### config.mk
export PLATFORM = ihp-sg13g2
export DESIGN_NAME = trigger_capture_unit_flat
export DESIGN_NICKNAME = d
export VERILOG_FILES = /design/src/rtl/trigger_capture_if.sv /design/src/rtl/trigger_capture_unit.sv /design/src/flat_wrapper.sv
export SDC_FILE = /design/constraint.sdc
export NUM_CORES = 1
export LEC_CHECK = 0
export ABC_AREA = 1
export ABC_CLOCK_PERIOD_IN_PS = 1200
export BUFFER_PORTS_ARGS = -buffer_cell sg13g2_buf_4
export CAP_MARGIN = 20
export CORE_MARGIN = 22
export CORE_UTILIZATION = 40
export DETAILED_ROUTE_END_ITERATION = 12
export PLACE_DENSITY = 0.65
export SKIP_CTS_REPAIR_TIMING = 1
export SYNTH_ARGS = -nofsm -noshare
export SYNTH_HDL_FRONTEND = slang
export SYNTH_SLANG_ARGS = --single-unit
### constraint.sdc
create_clock -name clk -period 1.2 [get_ports clk]
set_input_delay 0 -clock clk [delete_from_list [all_inputs] [get_ports clk]]
set_output_delay 0 -clock clk [all_outputs]
set_load 0.01 [all_outputs]
### src/rtl/trigger_capture_if.sv
// Signal bundle between the trigger/capture unit and its controller / capture FIFO.
// The unit itself connects through the slave modport.
interface trigger_capture_if #(
    parameter int DATA_WIDTH = 3,
    parameter int CNT_WIDTH  = 12
);
    logic                  sync_rst;
    logic [DATA_WIDTH-1:0] trig_mask;
    logic                  trig_rising;
    logic                  force_trig;
    logic [DATA_WIDTH-1:0] probe_in;
    logic                  fifo_wrfull;
    logic                  fifo_wrreq;
    logic [DATA_WIDTH-1:0] fifo_data;
    logic                  armed;
    logic                  triggered;
    logic [CNT_WIDTH-1:0]  sample_count;
    logic [1:0]            state_debug;

    modport master (
        output sync_rst, trig_mask, trig_rising, force_trig, probe_in, fifo_wrfull,
        input  fifo_wrreq, fifo_data, armed, triggered, sample_count, state_debug
    );

    modport slave (
        input  sync_rst, trig_mask, trig_rising, force_trig, probe_in, fifo_wrfull,
        output fifo_wrreq, fifo_data, armed, triggered, sample_count, state_debug
    );
endinterface

### src/rtl/trigger_capture_unit.sv
// Waits for a masked edge trigger on synchronized probe inputs, then writes
// decimated samples into the capture FIFO until it reports write-full.
module trigger_capture_unit #(
    parameter int DATA_WIDTH = 3,
    parameter int SAMPLE_DIV = 4,
    parameter int CNT_WIDTH  = 12
) (
    input  logic              clk,
    input  logic              rst,
    trigger_capture_if.slave  bus
);

    typedef enum logic [1:0] {
        ST_DISARMED = 2'b00,
        ST_ARMED    = 2'b01,
        ST_CAPTURE  = 2'b10,
        ST_DONE     = 2'b11
    } state_t;

    localparam int DIV_W = (SAMPLE_DIV > 1) ? $clog2(SAMPLE_DIV) : 1;
    localparam logic [DIV_W-1:0]     DIV_LAST = DIV_W'(SAMPLE_DIV - 1);
    localparam logic [CNT_WIDTH-1:0] CNT_MAX  = {CNT_WIDTH{1'b1}};

    logic [DATA_WIDTH-1:0] meta_r;
    logic [DATA_WIDTH-1:0] psync_r;
    logic [DATA_WIDTH-1:0] pprev_r;
    logic                  pvalid_r;
    state_t                state_r;
    state_t                state_s;
    logic [DIV_W-1:0]      div_cnt_r;
    logic [CNT_WIDTH-1:0]  sample_count_r;
    logic [DATA_WIDTH-1:0] edge_s;
    logic                  hit_s;
    logic                  wrreq_s;

    // Two-flop probe synchronizer plus previous-sample register, cleared by rst only.
    always_ff @(posedge clk) begin
        if (rst) begin
            meta_r  <= {DATA_WIDTH{1'b0}};
            psync_r <= {DATA_WIDTH{1'b0}};
            pprev_r <= {DATA_WIDTH{1'b0}};
        end else begin
            meta_r  <= bus.probe_in;
            psync_r <= meta_r;
            pprev_r <= psync_r;
        end
    end

    // Masked edge detect on the synchronized probes.
    always_comb begin
        edge_s = {DATA_WIDTH{1'b0}};
        if (bus.trig_rising) begin
            edge_s = psync_r & ~pprev_r;
        end else begin
            edge_s = ~psync_r & pprev_r;
        end
        hit_s = |(bus.trig_mask & edge_s);
    end

    // Next-state decode; the controller disarm overrides every state.
    always_comb begin
        state_s = state_r;
        if (bus.sync_rst) begin
            state_s = ST_DISARMED;
        end else begin
            case (state_r)
                ST_DISARMED: state_s = ST_ARMED;
                ST_ARMED: begin
                    if ((hit_s & pvalid_r) | bus.force_trig) begin
                        state_s = ST_CAPTURE;
                    end else begin
                        state_s = ST_ARMED;
                    end
                end
                ST_CAPTURE: begin
                    if (bus.fifo_wrfull) begin
                        state_s = ST_DONE;
                    end else begin
                        state_s = ST_CAPTURE;
                    end
                end
                ST_DONE: state_s = ST_DONE;
                default: state_s = ST_DISARMED;
            endcase
        end
    end

    // State register.
    always_ff @(posedge clk) begin
        if (rst) begin
            state_r <= ST_DISARMED;
        end else begin
            state_r <= state_s;
        end
    end

    // pvalid is low for the first ARMED cycle so a level present at arm time cannot fire.
    always_ff @(posedge clk) begin
        if (rst) begin
            pvalid_r <= 1'b0;
        end else begin
            pvalid_r <= (state_r == ST_ARMED);
        end
    end

    // Decimation counter; zero on the first CAPTURE cycle so the trigger sample is written.
    always_ff @(posedge clk) begin
        if (rst) begin
            div_cnt_r <= {DIV_W{1'b0}};
        end else if (state_r != ST_CAPTURE) begin
            div_cnt_r <= {DIV_W{1'b0}};
        end else if (div_cnt_r == DIV_LAST) begin
            div_cnt_r <= {DIV_W{1'b0}};
        end else begin
            div_cnt_r <= div_cnt_r + DIV_W'(1);
        end
    end

    // Write request has zero latency to wrfull so a full FIFO never sees a write.
    assign wrreq_s = (state_r == ST_CAPTURE) & (div_cnt_r == {DIV_W{1'b0}}) & ~bus.fifo_wrfull;

    // Saturating count of words written since arm; a disarm clears it on the next edge.
    always_ff @(posedge clk) begin
        if (rst) begin
            sample_count_r <= {CNT_WIDTH{1'b0}};
        end else if (bus.sync_rst || (state_r == ST_DISARMED)) begin
            sample_count_r <= {CNT_WIDTH{1'b0}};
        end else if (wrreq_s && (sample_count_r != CNT_MAX)) begin
            sample_count_r <= sample_count_r + CNT_WIDTH'(1);
        end else begin
            sample_count_r <= sample_count_r;
        end
    end

    assign bus.fifo_wrreq   = wrreq_s;
    assign bus.fifo_data    = pprev_r;
    assign bus.armed        = (state_r == ST_ARMED);
    assign bus.triggered    = (state_r == ST_CAPTURE) | (state_r == ST_DONE);
    assign bus.sample_count = sample_count_r;
    assign bus.state_debug  = state_r;

endmodule

### src/flat_wrapper.sv
// flat-port wrapper written by rule: the top's interface ports become plain ports
module trigger_capture_unit_flat 
#(
    parameter int DATA_WIDTH = 3,
    parameter int SAMPLE_DIV = 4,
    parameter int CNT_WIDTH  = 12
)
  (clk, rst, bus_sync_rst, bus_trig_mask, bus_trig_rising, bus_force_trig, bus_probe_in, bus_fifo_wrfull, bus_fifo_wrreq, bus_fifo_data, bus_armed, bus_triggered, bus_sample_count, bus_state_debug);
  trigger_capture_if #(.DATA_WIDTH(DATA_WIDTH), .CNT_WIDTH(CNT_WIDTH)) bus_i ();
  input  logic clk;
  input  logic rst;
  input wire logic [$bits(bus_i.sync_rst)-1:0] bus_sync_rst;
  input wire logic [$bits(bus_i.trig_mask)-1:0] bus_trig_mask;
  input wire logic [$bits(bus_i.trig_rising)-1:0] bus_trig_rising;
  input wire logic [$bits(bus_i.force_trig)-1:0] bus_force_trig;
  input wire logic [$bits(bus_i.probe_in)-1:0] bus_probe_in;
  input wire logic [$bits(bus_i.fifo_wrfull)-1:0] bus_fifo_wrfull;
  output wire logic [$bits(bus_i.fifo_wrreq)-1:0] bus_fifo_wrreq;
  output wire logic [$bits(bus_i.fifo_data)-1:0] bus_fifo_data;
  output wire logic [$bits(bus_i.armed)-1:0] bus_armed;
  output wire logic [$bits(bus_i.triggered)-1:0] bus_triggered;
  output wire logic [$bits(bus_i.sample_count)-1:0] bus_sample_count;
  output wire logic [$bits(bus_i.state_debug)-1:0] bus_state_debug;
  assign bus_i.sync_rst = bus_sync_rst;
  assign bus_i.trig_mask = bus_trig_mask;
  assign bus_i.trig_rising = bus_trig_rising;
  assign bus_i.force_trig = bus_force_trig;
  assign bus_i.probe_in = bus_probe_in;
  assign bus_i.fifo_wrfull = bus_fifo_wrfull;
  assign bus_fifo_wrreq = bus_i.fifo_wrreq;
  assign bus_fifo_data = bus_i.fifo_data;
  assign bus_armed = bus_i.armed;
  assign bus_triggered = bus_i.triggered;
  assign bus_sample_count = bus_i.sample_count;
  assign bus_state_debug = bus_i.state_debug;
  trigger_capture_unit #(.DATA_WIDTH(DATA_WIDTH), .SAMPLE_DIV(SAMPLE_DIV), .CNT_WIDTH(CNT_WIDTH)) u_core (.clk(clk), .rst(rst), .bus(bus_i));
endmodule
==> impl_metrics.ini, run 1 <==
[clock_tree]
cts_tree = done
clk_pin_slew_ps = 50
cts_root_buf = buf_4
cts_buffers = 5
cts_sinks = 26
insertion_delay_ps = 200
cts_buffer_depth = 2
h-tree-depth = 2

[sta]
skew_ps = 6.21
fin_hold_ws_ps = 11.8
max_freq_ghz = 0.856
rsz0062_at_grt = yes
maxSlewViolCount = 0
setup_ws_ps = 31.8
finalSetupViolCount = 0
slew_headroom_pct = 93.2
layout_worst_path_cycle_share_pct = 97.3
finalHoldViolCount = 0
worst_slew_pin_slew_ps = 170
drv_fanout = 0
finalCriticalPeriod_ps = 1170

[power_and_ir_drop]
finalPower_mw = 1.60
p_per_area_nw_per_um2 = 503
ir_drop_v = 0.00398
p_leak_nw = 154

[synthesis]
yosys.area_share.simple_pct = 28.4
synth_comb_area_leader = simple AND/OR/NAND/NOR gates
synth_area_per_cell_um2 = 15.7
syn_inst = 145
synth.distinct_cells = 22
synth_top_area_share_pct = 56.0
ys_seq_area_share_pct = 56.0
synthMuxAreaShare_pct = 0
synthTopCellsByArea = dfrbpq_1 (56%), nand2_1 (6.7%), a21oi_1 (5.2%), inv_1 (5.0%), nand3_1 (4.8%)
ys.flop_type = dfrbpq_1
synth_xor_area_share_pct = 1.92
ys_seq_elements = 26
synth_top_area_cell = dfrbpq_1
ys_warn_count = 1
synth_area_um2 = 2270
synth-compound-area-share_pct = 5.99

[place]
port_buffers = 31
hpwl_um = 3270
dp_slack_ps = -8.49
gp_congestion = 0.501

[route]
metal4WireLength_um = 28
drt.antenna.violating_nets = 0
num_vias = 1091
drtIter0Drc = 23
route.detailed.drc = 0
drtPass1Iterations = 4
route.metal3.wl_um = 1910
via_per_inst = 4.87
wirelength_um = 4040
wl_metal2_um = 2100
dr.max_layer_used = Metal4
wl_per_cell_um = 18.0

[worst_setup_path]
path_class = reg -> reg
endpoint_kind = register
worstPathRequired_ps = 1270
r2r_cells = 9
critical_path_arrival_ps = 1240
startpoint = u_core.bus.sample_count[1]
startpoint_type = register
r2r_end = u_core.bus.sample_count[3]
crit_fanout = 8
reg2reg_slack_ps = 30
crit_end = u_core.bus.sample_count[3]
r2r_start = u_core.bus.sample_count[1]

[grt]
grt_use_total_pct = 4.06
grt_max_degree = 9
grt_first_pass_wirelength_um = 6350
overflow = 0
grt_pass1_vias = 1087
antenna_found_initial = 0

[hold_path]
min_path_type = in -> reg

[floorplan]
dieHeight_um = 119
initial_core_util_pct = 42.3
n_tap_cell = 0
die_w_um = 119
coreArea_um2 = 5380
boundaryPins = 32
die_area_um2 = 14300
placementRows = 19

[cells_and_area]
multi_input_area_um2 = 858
drive_gt1_share_pct = 26.3
antennaDiodeCount = 0
fin_util_pct = 59.2
fillers = 288
layout.nets = 236
area_growth_syn_to_layout_pct = 40.1
seq_area_um2 = 1280

[status]
status = finished, final reports clean

[run]
drv_cap = 0
[worst max-delay path, cell delays in order, from the launching register on]
cell and delay [ps]:
dfrbpq_2 200, nand2_2 60, nor3_2 100, nand4_1 170, nor3_2 110, nand3_1 110, buf_4 120, nand3_1 60
nand2_1 60, nor2b_1 60
[cells in the mapped netlist, types with 2 or more instances]
cell	instances
dfrbpq_1	26
inv_1	21
nand2_1	21
a21oi_1	13
nor2_1	13
nand3_1	12
nor2b_1	10
nor3_1	4
buf_1	3
nand2_2	3
nand3b_1	3
nor3_2	3
nand4_1	2
o21ai_1	2
xnor2_1	2
[kinds of logic (layout without fill, tap and decap cells)]
family                 Yosys count  count (layout)
flip-flops                      26              26
AND/OR/NAND/NOR                 73              73
other                            1              26
AO/OA/AOI/OAI                   15              15
XOR/XNOR                         3               3
buffers and inverters           27              81
[sequential cells by signal (all words and copies together) (netlist names)]
name,flops
u_core.bus.fifo_data,3
u_core.pvalid_r,1
u_core.meta_r,3
u_core.bus.sample_count,12
u_core.psync_r,3
u_core.div_cnt_r,2
u_core.bus.state_debug,2
[layout by cell type, fill, tap and decap left out, drive strengths merged]
cell	Yosys	final
nand4	2	2
nand2	24	24
a21oi	13	13
nor2b	10	10
dlygate4sd3	0	4
nand3	12	12
o21ai	2	2
nor2	13	13
xnor2	2	2
nand2b	1	1
nor3	7	7
inv	22	24
nand3b	3	3
dfrbpq	26	26
and3	1	1
xor2	1	1
buf	5	53
tiehi	1	26
[power by group]
| part | internal, mW | total (mW) | switching, mW |
|---|---|---|---|
| Sequential | 1.18 | 1.19 | 0.00437 |
| Combinational | 0.0414 | 0.0727 | 0.0313 |
| Clock | 0.159 | 0.341 | 0.182 |
| Total | 1.38 | 1.60 | 0.218 |
[how the worst min path moves through the flow]
stage	cells past startpoint	slack, ps	endpoint	startpoint
floorplan	1	90	u_core.meta_r[0]	bus_probe_in[0]
global placement	2	150	u_core.meta_r[2]	bus_probe_in[2]
detailed placement	2	150	u_core.bus.fifo_data[1]	rst
CTS	2	-60	u_core.bus.fifo_data[1]	rst
global route	4	7	u_core.bus.state_debug[0]	bus_sync_rst
finish	4	10	u_core.bus.state_debug[0]	bus_sync_rst
[cell type report]
type                    count  share of cell area (%)
clock inverters             2                   0.342
clock buffers               5                    2.28
multi-input cells          91                    27.0
flip-flops and latches     26                    40.1
repair buffers             52                    20.4
tie cells                  26                    5.93
inverters                  22                    3.99
[routing by layer]
layer,vias to the layer above,global-route usage (%)
Metal1,610,-
Metal5,-,0
Metal2,469,9.78
Metal4,0,0
Metal3,12,6.83
[stage by stage]
stage	instance area [um2]	TNS [ps]	instances
2_1_floorplan	2450	0	170
3_3_place_gp	2950	0	208
3_5_place_dp	2950	-19.7	208
4_1_cts	3030	-169	215
5_1_grt	3180	-432	224
6_report	3180	0	224
Power figures use the tool's default switching activity.
==> inputs of run 2 (changes only) <==
--- a/config.mk
+++ b/config.mk
@@ -5,7 +5,6 @@
 export SDC_FILE = /design/constraint.sdc
 export NUM_CORES = 1
 export LEC_CHECK = 0
-export ABC_AREA = 1
 export ABC_CLOCK_PERIOD_IN_PS = 1200
 export BUFFER_PORTS_ARGS = -buffer_cell sg13g2_buf_4
 export CAP_MARGIN = 20
==> run 2 against run 1 <==
  * Synthesized cell count decreased by 10%
  * Hold slack improved by 9.3 ps
  * Cell count decreased by 8.0%
  * Critical path depth decreased by 2
  * Clock-buffer cell count unchanged
==> impl_metrics.ini, run 2 <==
[cells_and_area]
area_growth_syn_to_layout_pct = 37.1
seq_area_um2 = 1270
antennaDiodeCount = 0
fillers = 303
drive_gt1_share_pct = 18.9
final_cell_mix = buf_4 (36), dfrbpq_1 (26), tiehi (26)
multi_input_area_um2 = 936
layout.nets = 218
largest_reg_flops = 12
final_common_cell = buf_4
fin_util_pct = 58.0

[place]
gp_congestion = 0.503
hpwl_um = 3360
dp_slack_ps = 22.8
port_buffers = 31

[hold_path]
min_path_type = in -> reg

[synthesis]
synthTopCellsByArea = dfrbpq_1 (56%), nor2b_1 (5.2%), nand3b_1 (4.4%), mux2_1 (4.0%), nor2_1 (3.5%)
ys_warn_count = 1
synth.distinct_cells = 25
synth_area_per_cell_um2 = 17.6
ys_seq_elements = 26
synth_top_area_share_pct = 55.6
yosysMostFrequentCell = dfrbpq_1
ys.flop_type = dfrbpq_1
synth_top_area_cell = dfrbpq_1
synth_area_um2 = 2290
synth_commonest_cells = dfrbpq_1 (26), nor2b_1 (13), nor2_1 (11)
syn_inst = 130
ys_seq_area_share_pct = 55.6

[clock_tree]
cts_sinks = 26
cts_buffers = 5
insertion_delay_ps = 190
cts_buffer_depth = 2
h-tree-depth = 2
cts_tree = done
cts_root_buf = buf_4
clk_pin_slew_ps = 50

[floorplan]
coreArea_um2 = 5410
dieHeight_um = 120
die_w_um = 120
die_area_um2 = 14300
n_tap_cell = 0
initial_core_util_pct = 42.3
boundaryPins = 32
placementRows = 19

[sta]
maxSlewViolCount = 0
worst_slew_pin_slew_ps = 253
skew_ps = 3.46
finalHoldViolCount = 0
finalSetupTns_ps = 0
setup_ws_ps = 67.1
finalSetupViolCount = 0
slew_headroom_pct = 89.9
rsz0062_at_grt = no
drv_fanout = 0
finalCriticalPeriod_ps = 1130
layout_worst_path_cycle_share_pct = 94.4
fin_hold_ws_ps = 21.1
max_freq_ghz = 0.883

[power_and_ir_drop]
p_clk_share_pct = 20.9
finalPower_mw = 1.62
ir_drop_v = 0.00364
p_leak_nw = 158
p_sw_uw = 224
power.internal_mw = 1.39
power.share.switching_pct = 13.8
pwr-share-seq_pct = 73.5
power_frac_comb_pct = 5.5
p_per_area_nw_per_um2 = 515

[worst_setup_path]
path_buf_inv = 3
endpoint_kind = register
startpoint_type = primary input
crit_chain = dlygate4sd3_1 -> buf_4 -> nor2_1 -> nand2b_1 -> buf_2 -> nor2_1 -> mux2_1
critical_path_arrival_ps = 1200
cp_slowest_cell = dlygate4sd3_1
worstPathRequired_ps = 1270
path_common_cell = nor2_1
critPathMaxStageDelay_ps = 360
cp_top_family = buffers and inverters
path_class = in -> reg
crit_fanout = 8

[route]
metal4WireLength_um = 51
num_vias = 1068
drt.antenna.violating_nets = 0
dr.max_layer_used = Metal4
wl_per_cell_um = 20.0
drtIter0Drc = 57
route.metal3.wl_um = 1760
drtPass1Iterations = 4
via_per_inst = 5.18
wirelength_um = 4120
wl_metal2_um = 2320
route.detailed.drc = 0

[grt]
grt_first_pass_wirelength_um = 6620
grt_use_total_pct = 4.10
overflow = 0
grt_max_degree = 9
antenna_found_initial = 0
grt_pass1_vias = 1083

[status]
status = finished, final reports clean

[run]
drv_cap = 0
## run 2: changes by cell type after synthesis, moves of 5 or more
cell	previous run	this run
and2_1	0	5
nand3_1	12	3
nand2_1	21	6
o21ai_1	2	8
inv_1	21	8
a21oi_1	13	5
nand3b_1	3	8
mux2_1	0	5
## run 2: power by group through the flow
| stage | logic [mW] | clock network (mW) | registers (mW) |
|---|---|---|---|
| 3_3_place_gp | 0.0792 | 0 | 1.21 |
| 2_1_floorplan | 0.0385 | 0 | 1.21 |
| 5_1_grt | 0.100 | 0.378 | 1.19 |
| 4_1_cts | 0.0811 | 0.354 | 1.19 |
| 6_report | 0.0897 | 0.339 | 1.19 |
| 3_5_place_dp | 0.0809 | 0 | 1.21 |
## run 2: kinds of logic (layout without fill, tap and decap cells)
logic type	count (synthesis)	after routing	share of synthesized area [%]
buffers and inverters	12	63	3.49
xor gates and xnor gates	1	1	0.634
AOI/OAI and AO/OA	15	15	6.42
and+or+nand+nor	70	70	29.6
DFF	26	26	55.6
other	1	26	0.317
muxes	5	5	3.96
## run 2: final cells by class
class                           count  area share [%]
Timing Repair Buffer               48            19.5
Sequential cell                    26            40.6
Inverter                            8            1.39
Multi-Input combinational cell     91            29.8
Tie cell                           26            6.01
Clock buffer                        5            2.31
Clock inverter                      2           0.347
## run 2: metrics by stage
step / std cells / area (um2)
after floorplan: 155 / 2470
after global placement: 195 / 2980
after detailed placement: 195 / 2980
after CTS: 202 / 3060
after global routing: 206 / 3140
final: 206 / 3140
## run 2: metal layers
| metal | vias to the layer above | track usage, % |
|---|---|---|
| Metal5 | - | 0 |
| Metal4 | 0 | 0 |
| Metal3 | 16 | 6.57 |
| Metal2 | 454 | 10.3 |
| Metal1 | 598 | - |
## run 2: path summary, 6_finish.rpt
kind	start	slack, ps	endpoint	depth (start not counted)
hold / removal	bus_force_trig	20	u_core.bus.state_debug[0]	3
setup reg to reg	u_core.bus.sample_count[3]	80	u_core.bus.sample_count[9]	5
hold reg to reg	u_core.meta_r[0]	260	u_core.psync_r[0]	1
setup / recovery	rst	70	u_core.bus.sample_count[9]	7
## run 2: worst reg2reg max path, delay by kind of cell (launching register included)
family,cells,stage delay [ps]
buf+inv,1,140
flops,1,190
mux,1,200
simple gates,3,470
==> inputs of run 3 (changes only) <==
--- a/config.mk
+++ b/config.mk
@@ -12,6 +12,7 @@
 export CORE_UTILIZATION = 40
 export DETAILED_ROUTE_END_ITERATION = 12
 export PLACE_DENSITY = 0.65
+export RECOVER_POWER = 25
 export SKIP_CTS_REPAIR_TIMING = 1
 export SYNTH_ARGS = -nofsm -noshare
 export SYNTH_HDL_FRONTEND = slang
==> run 3 against run 2 <==
  * Global-route usage did not move
  * Combinational power fell by 1%
  * Register-to-register slack barely moved
  * Wire length rose by 1.4%
  * Setup slack improved by 0.54 ps
  * Hold slack barely moved
  * Critical path type unchanged
  * Design area fell by 0.69%
  * Clock-buffer cell count did not move
  * Maximum frequency barely moved
  * Non-clock buffer count did not move
  * Clock power barely moved
  * Largest power group unchanged
==> impl_metrics.ini, run 3 (synthesized netlist as in run 2, its figures left out) <==
[worst_setup_path]
crit_chain = dlygate4sd3_1 -> buf_4 -> nor2_1 -> nand2b_1 -> buf_2 -> nor2_1 -> mux2_1
crit_fanout = 8
endpoint_kind = register
cp_top_family = buffers and inverters
r2r_cells = 5
crit_end = u_core.bus.sample_count[9]
critPathMaxStageDelay_ps = 360
path_class = in -> reg
critical_path_arrival_ps = 1200
worstPathRequired_ps = 1270
cp_slowest_cell = dlygate4sd3_1
startpoint_type = primary input
path_buf_inv = 3
r2r_end = u_core.bus.sample_count[9]
startpoint = rst
reg2reg_slack_ps = 80
path_depth = 7
r2r_start = u_core.bus.sample_count[3]
path_common_cell = nor2_1

[cells_and_area]
final_cell_count_no_fill = 206
drive_gt1_share_pct = 14.1
final_cell_mix = buf_4 (26), dfrbpq_1 (26), tiehi (26)
multi_input_area_um2 = 936
final_cell_area_um2 = 3120
largest_reg_flops = 12
area_growth_syn_to_layout_pct = 36.1
layout.nets = 218
antennaDiodeCount = 0
seq_area_um2 = 1270
fin_util_pct = 57.6
fillers = 306

[route]
wl_per_cell_um = 20.3
wirelength_um = 4180
drt.antenna.violating_nets = 0
drtIter0Drc = 49
metal4WireLength_um = 58
via_per_inst = 5.23
route.detailed.drc = 0
wl_metal2_um = 2320
num_vias = 1078
drtPass1Iterations = 4
route.metal3.wl_um = 1800

[clock_tree]
cts_sinks = 26
cts_buffer_depth = 2
cts_buffers = 5
insertion_delay_ps = 190
clk_pin_slew_ps = 50
h-tree-depth = 2
cts_root_buf = buf_4
cts_tree = done

[place]
postPlaceCellArea_um2 = 2980
dp_slack_ps = 22.8
gp_congestion = 0.503
hpwl_um = 3360
dp.cells = 195
port_buffers = 31

[sta]
finalSetupViolCount = 0
finalHoldViolCount = 0
rsz0062_at_grt = no
max_freq_ghz = 0.883
fin_hold_ws_ps = 21.0
finalSetupTns_ps = 0
layout_worst_path_cycle_share_pct = 94.4
worst_slew_pin_slew_ps = 248
slew_headroom_pct = 90.1
drv_fanout = 0
setup_ws_ps = 67.6
finalCriticalPeriod_ps = 1130
maxSlewViolCount = 0
skew_ps = 3.41

[grt]
grt_pass1_vias = 1083
grt_max_degree = 9
antenna_found_initial = 0
overflow = 0
grt_use_total_pct = 4.10
grt_first_pass_wirelength_um = 6620

[hold_path]
min_path_type = in -> reg
hold_start = bus_force_trig

[power_and_ir_drop]
power.share.switching_pct = 13.9
finalPower_mw = 1.62
p_leak_nw = 157
p_per_area_nw_per_um2 = 519
power_frac_comb_pct = 5.5
pwr-share-seq_pct = 73.5
power.internal_mw = 1.39
p_clk_share_pct = 21.0
p_sw_uw = 224
ir_drop_v = 0.00549

[floorplan]
boundaryPins = 32
die_area_um2 = 14300
placementRows = 19
n_tap_cell = 0
coreArea_um2 = 5410
initial_core_util_pct = 42.3
dieHeight_um = 120
die_w_um = 120

[run]
drv_cap = 0

[status]
status = finished, final reports clean
==> run 3: changes by cell type in the layout (fill, tap and decap cells not counted), sizes merged <==
cell,previous run,this run
dlygate4sd2,0,7
buf,49,42
==> run 3: cell type report <==
class,count,area share [%]
Multi-Input combinational cell,91,30.0
Timing Repair Buffer,48,19.0
Sequential cell,26,40.9
Clock buffer,5,2.33
Clock inverter,2,0.349
Tie cell,26,6.05
Inverter,8,1.40
==> run 3: power groups by stage <==
stage	clock network, mW	logic (mW)	registers [mW]
6_report	0.339	0.0887	1.19
5_1_grt	0.378	0.0991	1.19
4_1_cts	0.354	0.0811	1.19
3_5_place_dp	0	0.0809	1.21
3_3_place_gp	0	0.0792	1.21
2_1_floorplan	0	0.0385	1.21
==> run 3: how the worst min path moves through the flow <==
stage          slack [ps]  depth (start not counted)                         to
2_1_floorplan          60                          1        u_core.div_cnt_r[0]
3_3_place_gp          150                          2           u_core.meta_r[2]
3_5_place_dp          160                          2            u_core.pvalid_r
4_1_cts               -50                          2            u_core.pvalid_r
5_1_grt                10                          3  u_core.bus.state_debug[0]
6_report               20                          3  u_core.bus.state_debug[0]
==> run 3: metal layers <==
layer / share of wire [%] / global-route usage [%] / vias to the layer above
Metal5: 0 / 0 / -
Metal4: 1.4 / 0 / 0
Metal3: 43 / 6.57 / 17
Metal2: 56 / 10.3 / 464
Metal1: - / - / 597
==> run 3: worst reg2reg max path, stage delays in order (launching register included) <==
cell and delay [ps]:
dfrbpq_1 190, and4_1 180, nand4_1 120, buf_2 140, nor4_1 170, mux2_1 200
